$ cat src/rtl/row_feeder.sv
// -----------------------------------------------------------------------------
// row_feeder
//
// Transmit side of the cell-stream interface. Takes one row of cells as a
// parallel word over a valid/ready handshake and serialises it, MSB (cell 0)
// first, onto the single-bit din input of a row shredder. Every row is framed
// by a zero guard cell on each side so the edge cells see dead neighbours.
//
// Alongside the stream it produces cell_valid / cell_idx / row_done, delayed
// so they line up with the cycles in which the shredder's registered
// next_state output carries a real cell result.
//
// Ports:
//   clk        in   system clock, rising edge
//   rst        in   asynchronous reset, active low (0 = reset)
//   row_in     in   row word; bit WIDTH-1 is cell 0, bit 0 is cell WIDTH-1
//   row_valid  in   row_in is presented
//   row_ready  out  a row can be accepted this cycle (combinational)
//   dout       out  serial cell stream to the shredder
//   busy       out  a row is in LEAD/SHIFT/TRAIL
//   cell_valid out  shredder result for a real cell is present this cycle
//   cell_idx   out  index of that cell
//   row_done   out  pulse alongside cell_valid for the last cell of a row
// -----------------------------------------------------------------------------
module row_feeder #(
    parameter int WIDTH = 16,
    parameter int IDXW  = 4
) (
    input  logic             clk,
    input  logic             rst,
    input  logic [WIDTH-1:0] row_in,
    input  logic             row_valid,
    output logic             row_ready,
    output logic             dout,
    output logic             busy,
    output logic             cell_valid,
    output logic [IDXW-1:0]  cell_idx,
    output logic             row_done
);

    // Counter only has to hold WIDTH-1.
    localparam int CW = $clog2(WIDTH);

    typedef enum logic [1:0] {
        IDLE  = 2'd0,
        LEAD  = 2'd1,
        SHIFT = 2'd2,
        TRAIL = 2'd3
    } state_t;

    state_t           state_reg, state_next;
    logic [WIDTH-1:0] sr_reg, sr_next;
    logic [CW-1:0]    cnt_reg, cnt_next;
    logic             dout_reg, dout_next;
    logic             busy_reg;

    // Alignment pipeline: stage 1 plus the output registers form the 2-cycle
    // delay that matches the shredder's input register plus its output.
    logic             valid_d1_reg;
    logic [IDXW-1:0]  idx_d1_reg;
    logic             last_d1_reg;
    logic             cell_valid_reg;
    logic [IDXW-1:0]  cell_idx_reg;
    logic             row_done_reg;

    logic             xfer;
    logic [CW-1:0]    idx_cw;
    logic [IDXW-1:0]  idx_now;
    logic             shift_now;
    logic             last_now;

    // Ready is gated by reset so nothing is accepted while rst is asserted.
    assign row_ready = rst && ((state_reg == IDLE) || (state_reg == TRAIL));
    assign xfer      = row_valid && row_ready;

    // The register state names the cycle being driven on dout: while
    // state_reg is SHIFT, dout carries cell (WIDTH-1-cnt_reg).
    assign shift_now = (state_reg == SHIFT);
    assign last_now  = (cnt_reg == '0);
    assign idx_cw    = CW'(WIDTH - 1) - cnt_reg;
    assign idx_now   = IDXW'(idx_cw);

    // dout is registered, so the value for the following cycle is chosen here
    // from the shift register MSB and the register shifts as it is consumed.
    always_comb begin
        state_next = state_reg;
        sr_next    = sr_reg;
        cnt_next   = cnt_reg;
        dout_next  = 1'b0;
        unique case (state_reg)
            IDLE: begin
                if (xfer) begin
                    sr_next    = row_in;
                    state_next = LEAD;
                end
            end
            LEAD: begin
                dout_next  = sr_reg[WIDTH-1];
                sr_next    = {sr_reg[WIDTH-2:0], 1'b0};
                cnt_next   = CW'(WIDTH - 1);
                state_next = SHIFT;
            end
            SHIFT: begin
                if (last_now) begin
                    // Next cycle is the right guard.
                    state_next = TRAIL;
                end else begin
                    dout_next = sr_reg[WIDTH-1];
                    sr_next   = {sr_reg[WIDTH-2:0], 1'b0};
                    cnt_next  = cnt_reg - 1'b1;
                end
            end
            TRAIL: begin
                if (xfer) begin
                    sr_next    = row_in;
                    state_next = LEAD;
                end else begin
                    state_next = IDLE;
                end
            end
            default: state_next = IDLE;
        endcase
    end

    always_ff @(posedge clk or negedge rst) begin
        if (!rst) begin
            state_reg <= IDLE;
            sr_reg    <= '0;
            cnt_reg   <= '0;
            dout_reg  <= 1'b0;
            busy_reg  <= 1'b0;
        end else begin
            state_reg <= state_next;
            sr_reg    <= sr_next;
            cnt_reg   <= cnt_next;
            dout_reg  <= dout_next;
            busy_reg  <= (state_next != IDLE);
        end
    end

    // Independent of the FSM so results of a row keep draining after the
    // FSM has moved on to the next row or back to IDLE.
    always_ff @(posedge clk or negedge rst) begin
        if (!rst) begin
            valid_d1_reg   <= 1'b0;
            idx_d1_reg     <= '0;
            last_d1_reg    <= 1'b0;
            cell_valid_reg <= 1'b0;
            cell_idx_reg   <= '0;
            row_done_reg   <= 1'b0;
        end else begin
            valid_d1_reg   <= shift_now;
            idx_d1_reg     <= shift_now ? idx_now : '0;
            last_d1_reg    <= shift_now && last_now;
            cell_valid_reg <= valid_d1_reg;
            cell_idx_reg   <= idx_d1_reg;
            row_done_reg   <= last_d1_reg;
        end
    end

    assign dout       = dout_reg;
    assign busy       = busy_reg;
    assign cell_valid = cell_valid_reg;
    assign cell_idx   = cell_idx_reg;
    assign row_done   = row_done_reg;

endmodule

$ cat config.mk
export PLATFORM = asap7
export DESIGN_NAME = row_feeder
export DESIGN_NICKNAME = d
export VERILOG_FILES = /design/src/rtl/row_feeder.sv
export SDC_FILE = /design/constraint.sdc
export NUM_CORES = 1
export LEC_CHECK = 0
export ABC_AREA = 1
export BUFFER_PORTS_ARGS = -buffer_cell BUFx4_ASAP7_75t_R
export CORE_MARGIN = 1.5
export CORE_UTILIZATION = 57
export CORNER = BC
export CTS_CLUSTER_DIAMETER = 5
export DETAILED_ROUTE_END_ITERATION = 7
export MAX_ROUTING_LAYER = M5
export PLACE_DENSITY = 0.81
export SYNTH_ARGS = -nofsm -noshare
export SYNTH_HDL_FRONTEND = slang
export SYNTH_SLANG_ARGS = --single-unit
$ cat constraint.sdc
# times in ps, capacitances in fF
create_clock -name clk -period 240 [get_ports clk]
set_input_delay 36 -clock clk [delete_from_list [all_inputs] [get_ports clk]]
set_output_delay 36 -clock clk [all_outputs]
set_load 0.5 [all_outputs]
=== Yosys cells after proc, flatten, opt, wreduce, memory -nomap -nowiden ===
Index checks and enable logic that the tools add are counted.

* $add $sub $neg: 2
* Equal/unequal tests: 5
* Multiplexer cells: 12
* Reductions and logical operators: 11

{| class="wikitable"
|+ Operators by type and width
! operator !! count
|-
| case mux 16 bit (3 select lines) || 1
|-
| 2-to-1 mux 16 bit || 2
|-
| 2-to-1 mux 4 bit || 2
|-
| case mux 2 bit (4 select lines) || 1
|-
| case mux 4 bit (2 select lines) || 1
|-
| equality test 2 bit, second input constant || 2
|-
| zero test 4 bit || 1
|-
| 2-to-1 mux 2 bit || 2
|-
| AND reduction 2 bit || 2
|-
| nonzero test 2 bit || 2
|-
| subtractor 4 x 1 -> 4 bit, second input constant || 1
|-
| subtractor 4 bit, first input constant || 1
|-
| logical AND 1 bit || 3
|-
| equality test 2 x 1 -> 1 bit, second input constant || 1
|-
| zero test 2 bit || 1
|-
| 2-to-1 mux 1 bit || 2
|-
| inequality test 2 x 1 -> 1 bit, second input constant || 1
|-
| inequality test 2 bit, second input constant || 1
|-
| case mux 1 bit (2 select lines) || 1
|-
| OR reduction 2 bit || 1
|-
| logical OR 1 bit || 1
|}

* Register bits: 36
* Input port bits: 19
* Word-level logic and storage cells: 41

=== Longest topological paths before layout ===
Gate-level depths: netlist of the first run.

* Depth in word-level cells: 7
* Depth in mapped cells: 8
* Gate-level depth less buffers: 6

=== Least setup slack after synthesis of the first run ===
OpenSTA, ideal clock, no wires.

* Kind: register to register
* From: register state_reg[1]
* To: register sr_reg[13]
* Arrival time: 160.7 ps
* Required time: 224.9 ps
* Slack: 64.1 ps
* Stages on the path, launching flop included: 6
* Clock period less this slack: 175.9 ps
* Cell sequence: DFFASRHQNx1 XOR2x2 AOI21x1 BUFx4f OAI21x1 OAI21x1

* Word-level cells in the longest chain between the ends: 6
* Elaborated cells between the ends (all ways): 12
* Those cells by class: eq/ne: 5; mux: 1; reduce/logical: 6

{| class="wikitable"
|+ Ends and longest elaborated chain
! item !! line !! RTL
|-
| start: declaration || 51 || <nowiki>state_t state_reg, state_next;</nowiki>
|-
| start signal: assignment || 133 || <nowiki>state_reg <= state_next;</nowiki>
|-
| equality test 2 bit or zero test 2 bit (tied branches) || 73, 90 ||
|-
| logical OR 1 bit || 73 || <nowiki>assign row_ready = rst && ((state_reg == IDLE) || (state_reg == TRAIL));</nowiki>
|-
| logical AND 1 bit || 73 ||
|-
| logical AND 1 bit || 74 || <nowiki>assign xfer = row_valid && row_ready;</nowiki>
|-
| inequality test 2 x 1 -> 1 bit (no line) || -- ||
|-
| AND reduction 2 bit (no line) || -- ||
|-
| end signal: assignment || 134 || <nowiki>sr_reg <= sr_next;</nowiki>
|-
| end: declaration || 52 || <nowiki>logic [WIDTH-1:0] sr_reg, sr_next;</nowiki>
|}

Parallel ways exist; a longest one is shown, timed or not.
A chain may end at the register's enable or synchronous reset.

=== Worst setup path after layout of the first run ===
* From: register state_reg[0]
* To: output row_ready

* Word-level cells in the longest chain between the ends: 3
* Elaborated cells between the ends (all ways): 4
* Those cells by class: eq/ne: 1; reduce/logical: 3

{| class="wikitable"
|+ Ends and longest elaborated chain
! item !! line !! RTL
|-
| equality test 2 bit or zero test 2 bit (tied branches) || 73 ||
|-
| logical OR 1 bit * || 73 ||
|-
| logical AND 1 bit * || 73 ||
|-
| end: declaration || 33 || <nowiki>output logic row_ready,</nowiki>
|}

Mark *: on every way between the ends. The rest lies on a longest branch, timed or not.

==> summary.md, run 1 <==
| Metric | Value |
|---|---|
| Status | finished, final reports clean |
| WP data required | a little over 200 ps |
| Cells after Synth | approximately 170 |
| Worst vdd ir | about 8500 uV |
| Tmin final | ~220 ps |
| Cell Rows | 24 |
| Final hold vios | 0 |
| Leakage power | about 14 nW |
| CTS Buf Count | 5 |
| Vias per inst | 5.45 |
| GP Congestion | around 0.52 |
| Worst slew margin relative to its limit | 0.742 |
| Final antenna-violating net count | 0 |
| Die Wd | around 9.8 um |
| Clock sinks | 36 |
| CTS tree | built |
| Root Buffer | BUFx2 |
| Flops & latches, synth | 36 |
| Routed vias | roughly 1600 |
| Vias in the first global route | 1578 |
| RSZ-0062 raised after global routing | no |
| Worst Tran Pin Value | approximately 82 ps |
| # hold bufs at CTS | 1 |
| Post-DP Area | 31.3 um^2 |
| HPWL Detailed | slightly below 300 um |
| F_max | approximately 4.5 GHz |
| Num ports | 28 |
| Clock Latency Late Sink | about 39 ps |
| Overall global routing resource usage | 0.0731 |
| Setup Viol. Count Final | 0 |
| Skew final | ~3 ps |
| Switching part of the total power | 0.420 |
| Seq/Total Area, Yosys | 0.525 |
| Combinational fraction of design power | 0.523 |
| Sw power | about 0.5 mW |
| Critical path class | flop to primary output |
| Clock share of power | 0.122 |
| Sequential Power Share | 0.355 |
| Average size of a mapped cell | 0.150 um^2 |
| Layout net count | ~260 |
| Worst Hold Class | primary input to async pin |
| Final wirelength | 402 um |
| Nature of the critical path endpoint | primary output |
| Max clock buf depth | 2 |
| GR Overflow Total | 0 |
| Iteration-0 DRC Markers | 37 |
| Final TNS setup | 0 ps |
| # Max-Cap Violations | 0 |
| Drt pass-1 iters | 3 |
| Slew Limit Fails | 0 |
| WP data arrival | about 180 ps |
| Yosys warns | 1 |
| Largest net degree at the start of global routing | 32 |
| DR WL M4 | ~27 um |
| Largest register FFs | 16 |
| Htree depth | 2 |
| Initial cell density of the core | 0.599 |
| Crit Path Max Fanout | 8 |
| Share of layout cells above drive strength 1 | 0.266 |
| Clock transition at the registers of the reported paths | 26 ps |
| CTS resizes | 0 |
| Synth Cell Area | 26.0 um^2 |
| Netlist cell types | 20 |
| Die H | between 9 and 10 um |
| Antenna cells | 0 |
| Final instance area | 32.2 um^2 |
| M2 wire length | about 150 um |
| Port buffer count | 27 |
| Int Pwr | between 0.6 and 0.7 mW |
| Wire length on M3 | roughly 210 um |
| Area Growth Syn to Fin | 23.7% |
| First-pass GRT wire length | roughly 710 um |
| Die area | ~95 um^2 |
| DRC errors left | 0 |
| CP Launch Type | flop |
| Area of the core | between 40 and 50 um^2 |
| # Post-CTS Setup Buffers | 0 |
| Post-layout util | 0.741 |
| Period utilization | 0.920 |
| PwrDens | 36400 mW/mm^2 |
| Routed len/inst | approximately 1.4 um |
[power groups by stage]
| stage | combinational, mW | clock [mW] | sequential [mW] |
|---|---|---|---|
| 2_1_floorplan | 0.534 | 0 | 0.411 |
| 3_5_place_dp | 0.612 | 0 | 0.422 |
| 5_1_grt | 0.646 | 0.148 | 0.422 |
| 3_3_place_gp | 0.604 | 0 | 0.420 |
| 4_1_cts | 0.615 | 0.143 | 0.416 |
| 6_report | 0.611 | 0.142 | 0.416 |
[placed cells by master, fill, tap and decap left out]
cell and n:
INVx2 1, OAI21x1 39, XOR2x2 2, NOR2x1 2, NAND2x2 1, BUFx4 27
BUFx3 3, INVx4 1, NOR2x2 2, TIEHIx1 36, OA21x2 15, BUFx12 1
BUFx2 6, AOI21x1 1, AO21x1 3, XNOR2x1 1, BUFx6f 1, NAND2x1 18
AND2x2 3, DFFASRHQNx1 36, NAND3x1 1, INVx3 1, AND3x1 4, INVx1 36
[layout make-up]
type                    count  area [um^2]
clock buffers               6        0.598
clock inverters             2        0.160
fillers                   237         11.2
inverters                  37         1.63
multi-input cells          92         9.91
flip-flops and latches     36         13.6
well taps                  48         1.40
tie cells                  36         1.57
repair buffers             32         3.24
[metal layers]
layer | track usage | vias up | share of wire
M7 | - | - | 0
M6 | - | 0 | 0
M5 | 0.0239 | 0 | 0.037
M4 | 0.0180 | 19 | 0.067
M3 | 0.108 | 69 | 0.52
M2 | 0.125 | 854 | 0.37
M1 | - | 632 | -
[cells in the mapped netlist]
master | instances | share of area
NOR2x2 | 2 | 0.011
OA21x2 | 15 | 0.059
BUFx4f | 1 | 0.0045
NAND2x2 | 1 | 0.0056
INVx1 | 36 | 0.061
INVx2 | 1 | 0.0022
NAND3x1 | 1 | 0.0062
BUFx2 | 3 | 0.0084
TIEHIx1 | 1 | 0.0017
XOR2x2 | 2 | 0.012
AO21x1 | 3 | 0.010
DFFASRHQNx1 | 36 | 0.52
OAI21x1 | 39 | 0.17
NOR2x1 | 2 | 0.0067
AOI21x1 | 1 | 0.0045
XNOR2x1 | 1 | 0.0067
BUFx6f | 3 | 0.017
AND2x2 | 3 | 0.010
AND3x1 | 4 | 0.013
NAND2x1 | 18 | 0.061
[worst max-delay path, stage by stage, from the launching register on]
cell and delay (ps):
DFFASRHQNx1 69, XOR2x2 43, NOR2x1 12, BUFx4 20
[logic make-up after synthesis]
kind of cell	count (synthesis)	synth area share
DFF	36	0.525
and+or+nand+nor	31	0.114
xor gates and xnor gates	3	0.0191
buffers and inverters	44	0.0925
AOI/OAI and AO/OA	58	0.248
other	1	0.00168
[through the flow]
stage                     power, mW  instances  setup WS (ps)  hold WS (ps)
final                          1.17        289           19.3          7.61
after global placement         1.02        280           54.3          31.0
after floorplan               0.945        208           64.1          19.1
after detailed placement       1.03        280           49.7          31.2
after global routing           1.22        289           13.7          7.49
after CTS                      1.17        289           19.3          7.97
[final timing paths]
kind,to,startpoint,depth (start not counted),slack (ps)
min in group clk,state_reg[0]$_DFF_PN0_,row_valid,2,15
worst min-delay path,cnt_reg[1]$_DFFE_PN0P_,rst,2,8
worst max register to register,sr_reg[10]$_DFFE_PN0P_,state_reg[0]$_DFF_PN0_,6,42
max in group asynchronous,idx_d1_reg[0]$_DFF_PN0_,rst,3,185
worst max-delay path,row_ready,state_reg[0]$_DFF_PN0_,3,19
worst min register to register,cell_idx[0]$_DFF_PN0_,idx_d1_reg[0]$_DFF_PN0_,1,29
Power figures use the tool's default switching activity.
==> inputs of run 2 (changes only) <==
--- a/config.mk
+++ b/config.mk
@@ -7,13 +7,14 @@
 export LEC_CHECK = 0
 export ABC_AREA = 1
 export BUFFER_PORTS_ARGS = -buffer_cell BUFx4_ASAP7_75t_R
+export CORE_ASPECT_RATIO = 1.4
 export CORE_MARGIN = 1.5
-export CORE_UTILIZATION = 57
+export CORE_UTILIZATION = 40
 export CORNER = BC
 export CTS_CLUSTER_DIAMETER = 5
 export DETAILED_ROUTE_END_ITERATION = 7
 export MAX_ROUTING_LAYER = M5
-export PLACE_DENSITY = 0.81
+export SKIP_CTS_REPAIR_TIMING = 1
 export SYNTH_ARGS = -nofsm -noshare
 export SYNTH_HDL_FRONTEND = slang
 export SYNTH_SLANG_ARGS = --single-unit
==> summary.md, run 2 (synthesis gave the netlist of run 1 again) <==
| Metric | Value |
|---|---|
| Clock sinks | 36 (unchanged) |
| CP Launch Type | flop |
| Worst Tran Pin Value | 83.3 ps (+0.856 ps) |
| Int Pwr | 0.675 mW (-0.53%) |
| Final TNS setup | 0 ps (unchanged) |
| Vias in the first global route | 1554 (-1.5%) |
| Routed vias | 1582 (+0.51%) |
| WP data required | 204 ps (about the same) |
| DRC errors left | 0 (unchanged) |
| Largest register FFs | 16 (unchanged) |
| Final Instance Count excl. Fillers | 309 (+6.9%) |
| Most frequent cells in the layout | OAI21x1, INVx1, DFFASRHQNx1, TIEHIx1, BUFx4 |
| Worst vdd ir | 7260 uV (-15%) |
| First-pass GRT wire length | 711 um (+0.42%) |
| Period utilization | 0.908 (-0.0113) |
| Nature of the critical path endpoint | primary output |
| Share of layout cells above drive strength 1 | 0.266 (unchanged) |
| Gr busiest metal | M2 |
| Iteration-0 DRC Markers | 8 (-78%) |
| Root Buffer | BUFx2 |
| Overall global routing resource usage | 0.0573 (-0.0159) |
| Vias per inst | 5.12 (-6.0%) |
| Status | finished, final reports clean |
| Clock transition at the registers of the reported paths | 26 ps (about the same) |
| Max clock buf depth | 2 (unchanged) |
| Area Growth Syn to Fin | 25.7% |
| Worst setup margin | 22.0 ps (+2.71 ps) |
| Die area | 123 um^2 (+29%) |
| WP data arrival | 182 ps (-3 ps) |
| Sequential Power Share | 0.357 (+0.002) |
| Final instance area | 32.7 um^2 (+1.6%) |
| GP Congestion | 0.508 (-2.6%) |
| Grt M2 use | 0.0979 (-0.0273) |
| Clock Latency Late Sink | 38 ps (about the same) |
| GR Overflow Total | 0 (unchanged) |
| Initial cell density of the core | 0.420 (-0.180) |
| RSZ-0062 raised after global routing | no |
| Pwr Total | 1.16 mW (-0.76%) |
| Die Wd | 9.82 um (+0.62%) |
| Die H | 12.5 um (+29%) |
| Final antenna-violating net count | 0 (unchanged) |
| Crit Path Max Fanout | 8 (unchanged) |
| Area of the core | 62.0 um^2 (+43%) |
| Port buffer count | 27 (unchanged) |
| Htree depth | 2 (unchanged) |
| Largest net degree at the start of global routing | 32 (unchanged) |
| Post-DP Area | 31.9 um^2 (+1.7%) |
| Num ports | 28 (unchanged) |
| Final wirelength | 399 um (-0.75%) |
| Clock share of power | 0.122 (about the same) |
| Grt M4 use | 0.0166 (-0.00145) |
| CTS tree | built |
| Filler cells | 355 (+50%) |
| # Max-Cap Violations | 0 (unchanged) |
| Leakage power | 14.0 nW (-0.47%) |
| Layout net count | 259 (unchanged) |
| Critical path class | flop to primary output |
| Final hold vios | 0 (unchanged) |
| Switching part of the total power | 0.418 (-0.00133) |
| M3 Track Usage GR | 0.0827 (-0.0252) |
| Placed cell count | 300 (+7.1%) |
| Worst Hold Class | primary input to async pin |
| Slew Limit Fails | 0 (unchanged) |
| Setup Viol. Count Final | 0 (unchanged) |
| F_max | 4.59 GHz (+1.2%) |
| Antenna cells | 0 (unchanged) |
| Worst slew margin relative to its limit | 0.740 (-0.00268) |
| HPWL Detailed | 293 um (-1.8%) |
| Commonest non-fill, non-tap cell in the layout | OAI21x1 |
| Place WS | 50.0 ps (+0.274 ps) |
| Cell Rows | 34 (+42%) |
| CTS Buf Count | 5 (unchanged) |
| Combinational fraction of design power | 0.521 (-0.002) |
| Tmin final | 218 ps (-2.71 ps) |
| Drt pass-1 iters | 2 (-1) |
| Sw power | 0.485 mW (-1.1%) |
| Routed len/inst | 1.29 um (-7.2%) |
| Skew final | 2.90 ps (-0.121 ps) |
| PwrDens | 35500 mW/mm^2 (-2.4%) |
-- run 2: changes by cell type in the layout (fill, tap and decap cells not counted) --
cell    previous run  this run
BUFx3              3         4
BUFx6f             1         0
-- run 2: final timing paths --
check                      slack (ps)  depth (start not counted)                     from                      to
max                                22                          3   state_reg[0]$_DFF_PN0_               row_ready
min reg2reg                        29                          1  idx_d1_reg[0]$_DFF_PN0_   cell_idx[0]$_DFF_PN0_
max reg2reg                        45                          6   state_reg[0]$_DFF_PN0_  sr_reg[15]$_DFFE_PN0P_
min in group clk                   15                          2                row_valid  state_reg[0]$_DFF_PN0_
min                                 3                          2                      rst   sr_reg[8]$_DFFE_PN0P_
max in group asynchronous         181                          3                      rst   cell_idx[3]$_DFF_PN0_
-- run 2: per-layer routing --
layer / routed length, um / vias up / part of all wire
M5: 13 / 0 / 0.033
M6: 0 / 0 / 0
M4: 26 / 17 / 0.065
M1: - / 632 / -
M3: 200 / 67 / 0.50
M2: 159 / 866 / 0.40
M7: 0 / - / 0
-- run 2: through the flow --
step                hold WS (ps)   util
floorplan                   19.1      -
global placement            31.1  0.514
detailed placement          31.2  0.514
finish                      3.27  0.528
CTS                        -8.82  0.526
global route                1.09  0.528
-- run 2: area by class of cell --
cell class	instances	area [um^2]	share of cell area
repair buffers	32	3.18	0.0972
clock buffers	6	0.598	0.0183
flip-flops and latches	36	13.6	0.417
well taps	68	1.98	0.0607
tie cells	36	1.57	0.0482
inverters	37	1.63	0.0500
multi-input cells	92	9.91	0.303
clock inverters	2	0.160	0.00491
-- run 2: power by group through the flow --
stage	Combinational, mW	Sequential [mW]	Clock (mW)
final	0.605	0.414	0.142
after global routing	0.643	0.421	0.152
after detailed placement	0.609	0.421	0
after global placement	0.607	0.421	0
after floorplan	0.534	0.411	0
after CTS	0.611	0.414	0.146
-- run 2: worst max-delay path: stages (launching register included) --
cell and delay (ps):
DFFASRHQNx1 68, XOR2x2 43, NOR2x1 12, BUFx4 20
==> inputs of run 3 (changes only) <==
--- a/config.mk
+++ b/config.mk
@@ -6,13 +6,13 @@
 export NUM_CORES = 1
 export LEC_CHECK = 0
 export ABC_AREA = 1
-export BUFFER_PORTS_ARGS = -buffer_cell BUFx4_ASAP7_75t_R
 export CORE_ASPECT_RATIO = 1.4
 export CORE_MARGIN = 1.5
 export CORE_UTILIZATION = 40
 export CORNER = BC
 export CTS_CLUSTER_DIAMETER = 5
 export DETAILED_ROUTE_END_ITERATION = 7
+export DONT_BUFFER_PORTS = 1
 export MAX_ROUTING_LAYER = M5
 export SKIP_CTS_REPAIR_TIMING = 1
 export SYNTH_ARGS = -nofsm -noshare
==> summary.md, run 3 (synthesis gave the netlist of run 1 again) <==
| Metric | Value |
|---|---|
| PwrDens | 37000 mW/mm^2 (+4.2%) |
| Cell Rows | 34 (unchanged) |
| Die area | 123 um^2 (unchanged) |
| Tmin final | 200 ps (-17.9 ps) |
| Largest register FFs | 16 (unchanged) |
| Reg2reg end | sr_reg[8]$_DFFE_PN0P_ |
| Htree depth | 2 (unchanged) |
| Commonest non-fill, non-tap cell in the layout | OAI21x1 |
| Skew final | 3.41 ps (+0.511 ps) |
| Critical path's largest stage delay | 69 ps (about the same) |
| Worst Tran Pin Value | 117 ps (+34.0 ps) |
| Port buffer count | 0 (-100%) |
| First-pass GRT wire length | 671 um (-5.6%) |
| Slew Limit Fails | 0 (unchanged) |
| WP data arrival | 164 ps (-18 ps) |
| R2R depth | 6 (unchanged) |
| RSZ-0062 raised after global routing | no |
| Final instance area | 30.1 um^2 (-8.0%) |
| Clock transition at the registers of the reported paths | 27 ps (about the same) |
| Final TNS setup | 0 ps (unchanged) |
| WHS Endpoint | sr_reg[2]$_DFFE_PN0P_ |
| Max clock buf depth | 2 (unchanged) |
| CTS tree | built |
| Routed vias | 1459 (-7.8%) |
| Setup Viol. Count Final | 0 (unchanged) |
| Post-DP Area | 29.0 um^2 (-8.9%) |
| Final Instance Count excl. Fillers | 284 (-8.1%) |
| GP Congestion | 0.516 (+1.5%) |
| Hold WS | 7.60 ps (+4.33 ps) |
| Overall global routing resource usage | 0.0546 (-0.00270) |
| Worst setup margin | 39.9 ps (+17.9 ps) |
| Antenna cells | 0 (unchanged) |
| Area of the core | 62.0 um^2 (unchanged) |
| Die H | 12.5 um (unchanged) |
| Clock sinks | 36 (unchanged) |
| Critical path class | flop to primary output |
| DRC errors left | 0 (unchanged) |
| Vias per inst | 5.14 (+0.34%) |
| Share of layout cells above drive strength 1 | 0.181 (-0.0850) |
| Multi-input gate area | 9.91 um^2 (unchanged) |
| Status | finished, final reports clean |
| Initial cell density of the core | 0.420 (unchanged) |
| CP Launch Type | flop |
| Critical R2R Launch | state_reg[0]$_DFF_PN0_ |
| Root Buffer | BUFx2 |
| Flop2flop setup slack | 43 ps (-2 ps) |
| Worst slew margin relative to its limit | 0.634 (-0.106) |
| Final wirelength | 396 um (-0.75%) |
| Worst vdd ir | 6510 uV (-10%) |
| Place WS | 51.8 ps (+1.80 ps) |
| Nature of the critical path endpoint | primary output |
| # Max-Cap Violations | 0 (unchanged) |
| Placed cell count | 272 (-9.3%) |
| Worst hold start | row_in[2] |
| Worst path cell trace | XOR2x2 -> NOR2x1 |
| Area Growth Syn to Fin | 15.6% |
| Crit Path Max Fanout | 8 (unchanged) |
| F_max | 5.00 GHz (+8.9%) |
| CTS Buf Count | 5 (unchanged) |
| Worst Hold Class | primary input to flop |
| Num ports | 28 (unchanged) |
| Clock Latency Late Sink | 39 ps (about the same) |
| Hold depth | 3 |
| Leakage power | 11.9 nW (-15%) |
| Vias in the first global route | 1418 (-8.8%) |
| Largest net degree at the start of global routing | 39 (+22%) |
| WP data required | 204 ps (about the same) |
| Final antenna-violating net count | 0 (unchanged) |
| Layout net count | 234 (-9.7%) |
| Most frequent cells in the layout | OAI21x1, INVx1, DFFASRHQNx1, TIEHIx1, NAND2x1 |
| Die Wd | 9.82 um (unchanged) |
| Register area | 13.6 um^2 (unchanged) |
| Critical Path Slowest Stage Cell | DFFASRHQNx1 |
| HPWL Detailed | 271 um (-7.2%) |
| Period utilization | 0.834 (-0.0746) |
| GR Overflow Total | 0 (unchanged) |
| Routed len/inst | 1.39 um (+8.0%) |
| Filler cells | 366 (+3.1%) |
| Final hold vios | 0 (unchanged) |
| Iteration-0 DRC Markers | 35 (+27) |
| Drt pass-1 iters | 2 (unchanged) |
==> run 3: cell count changes in the layout (fill, tap and decap cells not counted) <==
cell | previous run | this run
BUFx2 | 6 | 9
BUFx4 | 27 | 0
BUFx3 | 4 | 3
==> run 3: worst max path at each step <==
| stage | start | endpoint | cells past startpoint |
|---|---|---|---|
| final | state_reg[0]$_DFF_PN0_ | row_ready | 2 |
| after floorplan | state_reg[1]$_DFF_PN0_ | sr_reg[13]$_DFFE_PN0P_ | 5 |
| after global placement | state_reg[0]$_DFF_PN0_ | sr_reg[11]$_DFFE_PN0P_ | 6 |
| after detailed placement | state_reg[0]$_DFF_PN0_ | sr_reg[11]$_DFFE_PN0P_ | 6 |
| after CTS | state_reg[0]$_DFF_PN0_ | row_ready | 2 |
| after global routing | state_reg[0]$_DFF_PN0_ | row_ready | 2 |
==> run 3: per-layer routing <==
layer | track usage | wire (um)
M7 | - | 0
M6 | - | 0
M5 | 0.0201 | 19
M4 | 0.0192 | 25
M3 | 0.0776 | 190
M2 | 0.0894 | 161
==> run 3: metrics by stage <==
| step | total power, mW | utilization |
|---|---|---|
| finish | 1.11 | 0.485 |
| global route | 1.16 | 0.485 |
| CTS | 1.12 | 0.480 |
| detailed placement | 0.978 | 0.468 |
| global placement | 0.975 | 0.468 |
| floorplan | 0.945 | - |
==> run 3: cell type report <==
cell class	instances	area share
clock buffers	6	0.0199
clock inverters	2	0.00533
inverters	37	0.0543
multi-input cells	92	0.330
flip-flops and latches	36	0.454
well taps	68	0.0660
tie cells	36	0.0524
repair buffers	7	0.0184
==> run 3: where the power goes <==
part           switching (mW)  internal (mW)
clock network          0.0815         0.0614
registers              0.0649          0.349
logic                   0.330          0.225
==> run 3: critical path, delay by kind of cell, from the launching register on <==
| kind | cells | cell delay (ps) |
|---|---|---|
| DFF | 1 | 69 |
| xor gates and xnor gates | 1 | 43 |
| and+or+nand+nor | 1 | 12 |
